$ cat config.mk
export PLATFORM = ihp-sg13g2
export DESIGN_NAME = dmem_ctrl
export DESIGN_NICKNAME = d
export VERILOG_FILES = /design/src/rtl/dmem_ctrl.sv
export SDC_FILE = /design/constraint.sdc
export NUM_CORES = 1
export LEC_CHECK = 0
export BUFFER_PORTS_ARGS = -buffer_cell sg13g2_buf_1
export CAP_MARGIN = 20
export CORE_ASPECT_RATIO = 0.5
export CORE_MARGIN = 20
export CORE_UTILIZATION = 40
export DETAILED_ROUTE_END_ITERATION = 6
export HOLD_SLACK_MARGIN = 0.02
export PLACE_DENSITY = 0.62
export SETUP_SLACK_MARGIN = 0.5
export SLEW_MARGIN = 20
export SYNTH_ARGS = -nofsm -noshare
export SYNTH_HDL_FRONTEND = slang
export SYNTH_SLANG_ARGS = --single-unit
$ cat constraint.sdc
create_clock -name clock -period 3.5 [get_ports clock]
set_clock_uncertainty 0.1 [all_clocks]
set_input_delay 0 -clock clock [delete_from_list [all_inputs] [get_ports clock]]
set_output_delay 0 -clock clock [all_outputs]
set_load 0.05 [all_outputs]
$ cat src/rtl/dmem_ctrl.sv
// dmem_ctrl: load/store unit bridging the datapath memory port to a req/ack word bus
module dmem_ctrl #(
  parameter int TIMEOUT = 15
) (
  input  logic        clock,
  input  logic        reset,
  input  logic        mem_re,
  input  logic        mem_we,
  input  logic [1:0]  mem_size,
  input  logic        mem_unsigned,
  input  logic [31:0] addr,
  input  logic [31:0] wd,
  output logic [31:0] rd,
  output logic        stall,
  output logic        fault,
  output logic        bus_req,
  output logic        bus_we,
  output logic [31:0] bus_addr,
  output logic [3:0]  bus_be,
  output logic [31:0] bus_wdata,
  input  logic [31:0] bus_rdata,
  input  logic        bus_ack
);
  typedef enum logic [1:0] {IDLE, BUSY, DONE} state_t;
  localparam logic [7:0] TO = 8'(TIMEOUT);
  state_t state, state_nx;
  logic [7:0] cnt;
  logic [1:0] lo_q, size_q;
  logic err_q, ld_q, uns_q;
  logic req, err, hit_to;
  logic [3:0] be_nx;
  logic [31:0] wdata_nx, lane, ld_val;
  always_comb begin
    req = mem_re | mem_we;
    err = (mem_re & mem_we) | (mem_size == 2'b11) | (mem_size == 2'b01 & addr[0])
        | (mem_size == 2'b10 & |addr[1:0]);
    hit_to = !bus_ack && (cnt + 8'd1 == TO);
    be_nx = mem_size == 2'b00 ? 4'b0001 << addr[1:0]
          : mem_size == 2'b01 ? 4'b0011 << addr[1:0] : 4'b1111;
    wdata_nx = mem_size == 2'b00 ? {4{wd[7:0]}} : mem_size == 2'b01 ? {2{wd[15:0]}} : wd;
    lane = bus_rdata >> {lo_q, 3'b000};
    ld_val = size_q == 2'b00 ? {{24{!uns_q & lane[7]}}, lane[7:0]}
           : size_q == 2'b01 ? {{16{!uns_q & lane[15]}}, lane[15:0]} : bus_rdata;
    state_nx = state == IDLE ? (req ? (err ? DONE : BUSY) : IDLE)
             : state == BUSY ? ((bus_ack | hit_to) ? DONE : BUSY) : IDLE;
    // reset must drop stall even while the request is still being presented
    stall = !reset & ((state == IDLE & req) | state == BUSY);
    fault = state == DONE & err_q;
  end
  always_ff @(posedge clock or posedge reset)
    if (reset) state <= IDLE;
    else state <= state_nx;
  always_ff @(posedge clock or posedge reset)
    if (reset) begin
      cnt <= '0;
      rd <= '0;
      err_q <= 1'b0;
      ld_q <= 1'b0;
      uns_q <= 1'b0;
      lo_q <= '0;
      size_q <= '0;
      bus_req <= 1'b0;
      bus_we <= 1'b0;
      bus_addr <= '0;
      bus_be <= '0;
      bus_wdata <= '0;
    end else if (state == IDLE) begin
      err_q <= err;
      if (req & !err) begin
        bus_req <= 1'b1;
        bus_we <= mem_we;
        bus_addr <= {addr[31:2], 2'b00};
        bus_be <= be_nx;
        bus_wdata <= wdata_nx;
        cnt <= '0;
        ld_q <= mem_re;
        uns_q <= mem_unsigned;
        lo_q <= addr[1:0];
        size_q <= mem_size;
      end
    end else if (state == BUSY) begin
      if (bus_ack) begin
        bus_req <= 1'b0;
        err_q <= 1'b0;
        if (ld_q) rd <= ld_val;
      end else if (hit_to) begin
        bus_req <= 1'b0;
        err_q <= 1'b1;
        if (ld_q) rd <= '0;
      end else cnt <= cnt + 8'd1;
    end
endmodule
==> flow_summary.ini, run 1 <==
[logic_synthesis]
synth_cell_types = 36
ys_seq_area_share_pct = 55.2
synth_warnings = 1
synth_most_common_cell = dfrbpq_1
synth_cells = 560
syn_area_per_cell_sq_um = 18.6
synthFlopType = dfrbpq_1
synth_xor_area_share_pct = 0.140
synth.largest_area_cell = dfrbpq_1
synthTopCellsByCount = 117 x dfrbpq_1, 67 x o21ai_1, 63 x nand2_1
synth.area.mux_share_pct = 11.2
synth_area_leaders = dfrbpq_1 55%, mux2_1 11%, o21ai_1 5.8%
syn-cell-area_sq_um = 10400
synth_comb_area_leader = compound AO/OA/AOI/OAI gates
synth_compound_area_share_pct = 14.7
ys_seq_elements = 117
yosys.area_share.simple_pct = 13.0
synth.top_cell.area_share_pct = 55.2

[sta]
period_share_pct = 56.6
final.setup.worst_slack_ns = 1.52
max_freq_mhz = 505
worst_slew_pin_slew_ns = 0.428
layout_min_cycle_time_ns = 1.98
drv_slew = 0
slew_headroom_pct = 82.9
final-hold-violation-count = 0
rsz0062_at_grt = false
setup_tns_ns = 0
setup-violations-final = 0
worst_hold_slack_ns = 0.0904
drv_fanout = 1

[drt]
drt_iter0_drc = 371
wirelength_microns = 27800
antenna_left = 0
drt-pass1-iter-count = 5
drt-metal2-wl_microns = 16300
dr_wl_metal3_microns = 10300
viasPerCell = 5.85
metal4_length_microns = 1230
drc_errors = 0
wire_per_inst_microns = 28.6
top_layer_used = Metal4
routed-via-count = 5701

[clock_tree]
clk_path_buf_depth = 3
cts_buffers = 49
cts_tree = done
cts.sink_count = 117
htree_levels = 5
path_clk_slew_ns = 0.02
clk_latency_ns = 0.36
ctsResizeCount = 0
ctsRootBufferMaster = buf_8

[grt]
grt_max_degree = 17
track_usage_pct = 8.83
antenna_found_initial = 0
globalRouteOverflowTotal = 0
grt_pass1_vias = 5942
grt_pass1_wl_microns = 42200

[floorplanning]
taps = 0
die_x_microns = 268
rows = 29
die_h_microns = 154
num_io_pins = 208
die-area_sq_um = 41300
start_util_pct = 41.7
fp.coreArea_sq_um = 24900

[placement]
dpl.hpwl_microns = 20100
place_ws_ns = 1.75
dp.cells = 785
place.gp.congestion = 0.527
placed_cell_area_sq_um = 11800
portBuffers = 205

[layout]
finish.utilization_pct = 62.3
syn2layout_area_growth_pct = 49.5
diodes = 0
n_fill_cell = 1218
fin_nets = 1070
layoutNonFillerInstCount = 975
drive_gt1_share_pct = 5.74
stdcell_area_sq_um = 15500

[flow_run]
maxCapViolations = 0

[power]
power_mw = 6.85
p_leak_nw = 730
switching_share_pct = 32.2
power_frac_comb_pct = 31.0
pwr-share-seq_pct = 41.5
internal_power_mw = 4.64
p_per_area_nw_per_um2 = 441
ir_worst_vdd_v = 0.00830
clkPwrFrac_pct = 27.6
p_sw_mw = 2.20

[setup_path]
critPathKind = flip-flop to flip-flop
critPathArrivalTime_ns = 2.12
worstSetupEndpointType = flip-flop
cp_max_fo = 8
worst_setup_path_start_kind = flip-flop
required_ns = 3.64

[outcome]
violations = fanout limit
outcome = finished with violations

[worst_hold_path]
worstHoldPathType = input pin to flip-flop
==> timing repair <==
item / 4_1_cts / 5_1_grt
hold endpoints to repair: 112 / 0
hold buffers: 130 / 0
setup buffers: 0 / 0
==> area by class of cell <==
type	count	area, sq um	area share (%)
flip-flops and latches	117	5730	36.9
clock buffers	49	1500	9.68
multi-input cells	381	4060	26.1
repair buffers	398	4070	26.2
tie cells	2	14.5	0.0934
inverters	17	94.3	0.607
clock inverters	11	59.9	0.385
==> metal layers <==
metal	track usage, %	up-vias
Metal4	0.372	0
Metal5	0	-
Metal3	11.9	181
Metal1	-	2869
Metal2	24.6	2651
==> path summary, 6_finish.rpt <==
path | slack, ns | start | endpoint | cells past startpoint
max reg2reg | 1.52 | cnt[5] | rd[25] | 7
max | 1.52 | cnt[5] | rd[25] | 7
min reg2reg | 0.18 | bus_wdata[26] | bus_wdata[26] | 2
min | 0.09 | addr[12] | bus_addr[12] | 3
min in group asynchronous | 0.32 | reset | bus_wdata[24] | 3
max in group asynchronous | 2.00 | reset | bus_addr[25] | 7
==> logic make-up after synthesis <==
group / count (synthesis)
AND/OR/NAND/NOR: 157
multiplexers: 63
other: 1
XOR/XNOR: 1
flip-flops: 117
buffers and inverters: 61
AO/OA/AOI/OAI: 160
==> flip-flops by register name, indices dropped and copies added, names as in the netlist <==
name	flops
rd	32
bus_we	1
bus_wdata	32
size_q	2
err_q	1
state	2
bus_addr	30
cnt	8
lo_q	2
bus_req	1
uns_q	1
bus_be	4
ld_q	1
==> critical path, stage by stage (launching register included) <==
cell           delay (ns)
dfrbpq_1             0.21
nor4_1               0.21
and4_1               0.29
o21ai_1              0.26
buf_1                0.20
a22oi_1              0.12
nand2_1              0.07
dlygate4sd3_1        0.38
==> placed cells by master (no fill, tap or decap), types with 8 or more instances in the layout <==
| cell type | n |
|---|---|
| nor2_1 | 17 |
| mux2_1 | 62 |
| o21ai_1 | 67 |
| nand2_1 | 63 |
| a21oi_1 | 62 |
| dfrbpq_1 | 117 |
| nor3_1 | 8 |
| inv_1 | 27 |
| buf_8 | 33 |
| buf_16 | 16 |
| nand2b_1 | 19 |
| a22oi_1 | 22 |
| buf_1 | 268 |
| nor2b_1 | 14 |
| dlygate4sd3_1 | 130 |
==> power by group through the flow <==
stage / Combinational, mW / Clock [mW] / Sequential, mW
2_1_floorplan: 0.673 / 0 / 3.64
3_3_place_gp: 1.97 / 0 / 2.84
3_5_place_dp: 1.99 / 0 / 2.84
4_1_cts: 2.12 / 1.90 / 2.84
5_1_grt: 2.25 / 1.97 / 2.89
6_report: 2.12 / 1.89 / 2.84
Power figures use the tool's default switching activity.
==> run 2, diff against run 1 <==
Settings changed: PLACE_DENSITY 0.62 to 0.64.
Clock period 3.5 ns to 1.62 ns, I/O delays scaled along.
==> flow_summary.ini, run 2 (synthesis gave the netlist of run 1 again) <==
[setup_path]
cp_max_fo = 3
worstSetupEndpointType = flip-flop
r2r-start = cnt[5]
required_ns = 1.76
critPathKind = flip-flop to flip-flop
rr_endpoint = cnt[2]
reg2reg_slack_ns = 0.39
critPathArrivalTime_ns = 1.37
worst_setup_path_start_kind = flip-flop
reg2reg_depth = 7

[power]
p_per_area_nw_per_um2 = 904
clkPwrFrac_pct = 26.8
p_sw_mw = 4.99
power_frac_comb_pct = 32.8
p_leak_nw = 676
switching_share_pct = 32.4
ir_worst_vdd_v = 0.00818
internal_power_mw = 10.4
pwr-share-seq_pct = 40.3

[sta]
drv_fanout = 1
setup-violations-final = 0
setup_tns_ns = 0
final-hold-violation-count = 0
worst_hold_slack_ns = 0.0917
max_freq_mhz = 813
period_share_pct = 76.0
worst_slew_pin_slew_ns = 0.264
slew_headroom_pct = 89.5
rsz0062_at_grt = true
drv_slew = 0
layout_min_cycle_time_ns = 1.23

[grt]
grt_max_degree = 17
track_usage_pct = 9.43
antenna_found_initial = 0
grt_pass1_wl_microns = 45000
globalRouteOverflowTotal = 0
grt_pass1_vias = 6111

[clock_tree]
cts_buffers = 49
clk_latency_ns = 0.36
clk_path_buf_depth = 3
cts_tree = done
cts.sink_count = 117
ctsRootBufferMaster = buf_8
htree_levels = 5
path_clk_slew_ns = 0.02

[drt]
drt-pass1-iter-count = 4
routed-via-count = 6046
drt-metal2-wl_microns = 18000
antenna_left = 0
wire_per_inst_microns = 29.9
drc_errors = 0
metal4_length_microns = 1730
viasPerCell = 5.86
drt_iter0_drc = 516
wirelength_microns = 30800
dr_wl_metal3_microns = 11100

[floorplanning]
start_util_pct = 41.7
die_x_microns = 268
die_h_microns = 154
die-area_sq_um = 41300
num_io_pins = 208
rows = 29
fp.coreArea_sq_um = 24900
taps = 0

[layout]
diodes = 0
syn2layout_area_growth_pct = 63.8
reg_top3 = bus_wdata: 32 flops, rd: 32 flops, bus_addr: 30 flops
final_common_cell = buf_1
mostFrequentLayoutCells = 277 x buf_1, 123 x dlygate4sd3_1, 106 x dfrbpq_1
fin_nets = 1125
drive_gt1_share_pct = 14.4
layoutNonFillerInstCount = 1031

[worst_hold_path]
holdPathEnd = bus_addr[2]
worstHoldPathType = input pin to flip-flop
holdPathStages = 3
worstHoldStart = addr[2]

[placement]
dpl.hpwl_microns = 20900
dp.cells = 797
place.gp.congestion = 0.524
portBuffers = 205

[outcome]
violations = fanout limit
outcome = finished with violations

[flow_run]
maxCapViolations = 0
==> run 2: cell types whose count changed in the layout (fill, tap and decap cells not counted), moves of 7 or more <==
cell and delta:
buf_8 +13, buf_1 +9, nand2_2 +10, dfrbpq_2 +11, buf_4 +7, dlygate4sd3_1 -7, nand2_1 -10, dfrbpq_1 -11
buf_2 +14, buf_16 +18
==> run 2: how the worst max path moves through the flow <==
stage | start | endpoint | slack [ns]
5_1_grt | cnt[5] | rd[31] | 0.34
3_5_place_dp | cnt[1] | rd[21] | 0.20
4_1_cts | cnt[5] | rd[21] | 0.42
3_3_place_gp | cnt[1] | rd[29] | 0.23
6_report | cnt[5] | cnt[2] | 0.39
2_1_floorplan | cnt[4] | rd[26] | 0.43
==> run 2: routing by layer <==
metal / vias up / share of wire (%) / GRT usage, %
Metal1: 2993 / - / -
Metal3: 216 / 36 / 12.5
Metal4: 0 / 5.6 / 0.988
Metal2: 2837 / 58 / 26.0
Metal5: - / 0 / 0
==> run 2: per-stage QoR <==
| stage | worst slack, ns | power, mW | utilization, % | instance area [sq um] |
|---|---|---|---|---|
| after floorplan | 0.430 | 9.35 | - | 10600 |
| after global placement | 0.229 | 10.4 | 48.2 | 12000 |
| after detailed placement | 0.197 | 10.5 | 48.2 | 12000 |
| after CTS | 0.415 | 15.2 | 66.4 | 16600 |
| after global routing | 0.335 | 16.0 | 68.2 | 17000 |
| final | 0.389 | 15.4 | 68.2 | 17000 |
==> run 2: critical path, stage by stage (launching register included) <==
cell,delay [ns]
dfrbpq_2,0.19
nor4_2,0.15
and4_2,0.21
buf_2,0.10
nor2_2,0.05
a21oi_2,0.09
buf_2,0.11
a21o_1,0.10
==> run 2: power groups by stage <==
stage,Combinational [mW],Clock (mW),Sequential (mW)
floorplan,1.51,0,7.84
global placement,4.24,0,6.18
detailed placement,4.29,0,6.19
CTS,4.86,4.15,6.18
global route,5.35,4.31,6.30
finish,5.05,4.13,6.21
==> run 2: what timing repair did <==
action                                 in CTS  in global routing
hold buffers                              123                  2
setup buffers                              33                 15
setup endpoints to repair                 113                116
endpoints found under the hold margin     129                  2
gates resized for setup                    96                 38
pin swaps                                  27                 27
==> run 2: layout make-up <==
| cell class | instances | area [sq um] |
|---|---|---|
| Fill cell | 1100 | 7920 |
| Sequential cell | 117 | 5750 |
| Multi-Input combinational cell | 381 | 4180 |
| Clock inverter | 11 | 59.9 |
| Inverter | 17 | 112 |
| Timing Repair Buffer | 453 | 5390 |
| Clock buffer | 50 | 1510 |
| Tie cell | 2 | 14.5 |
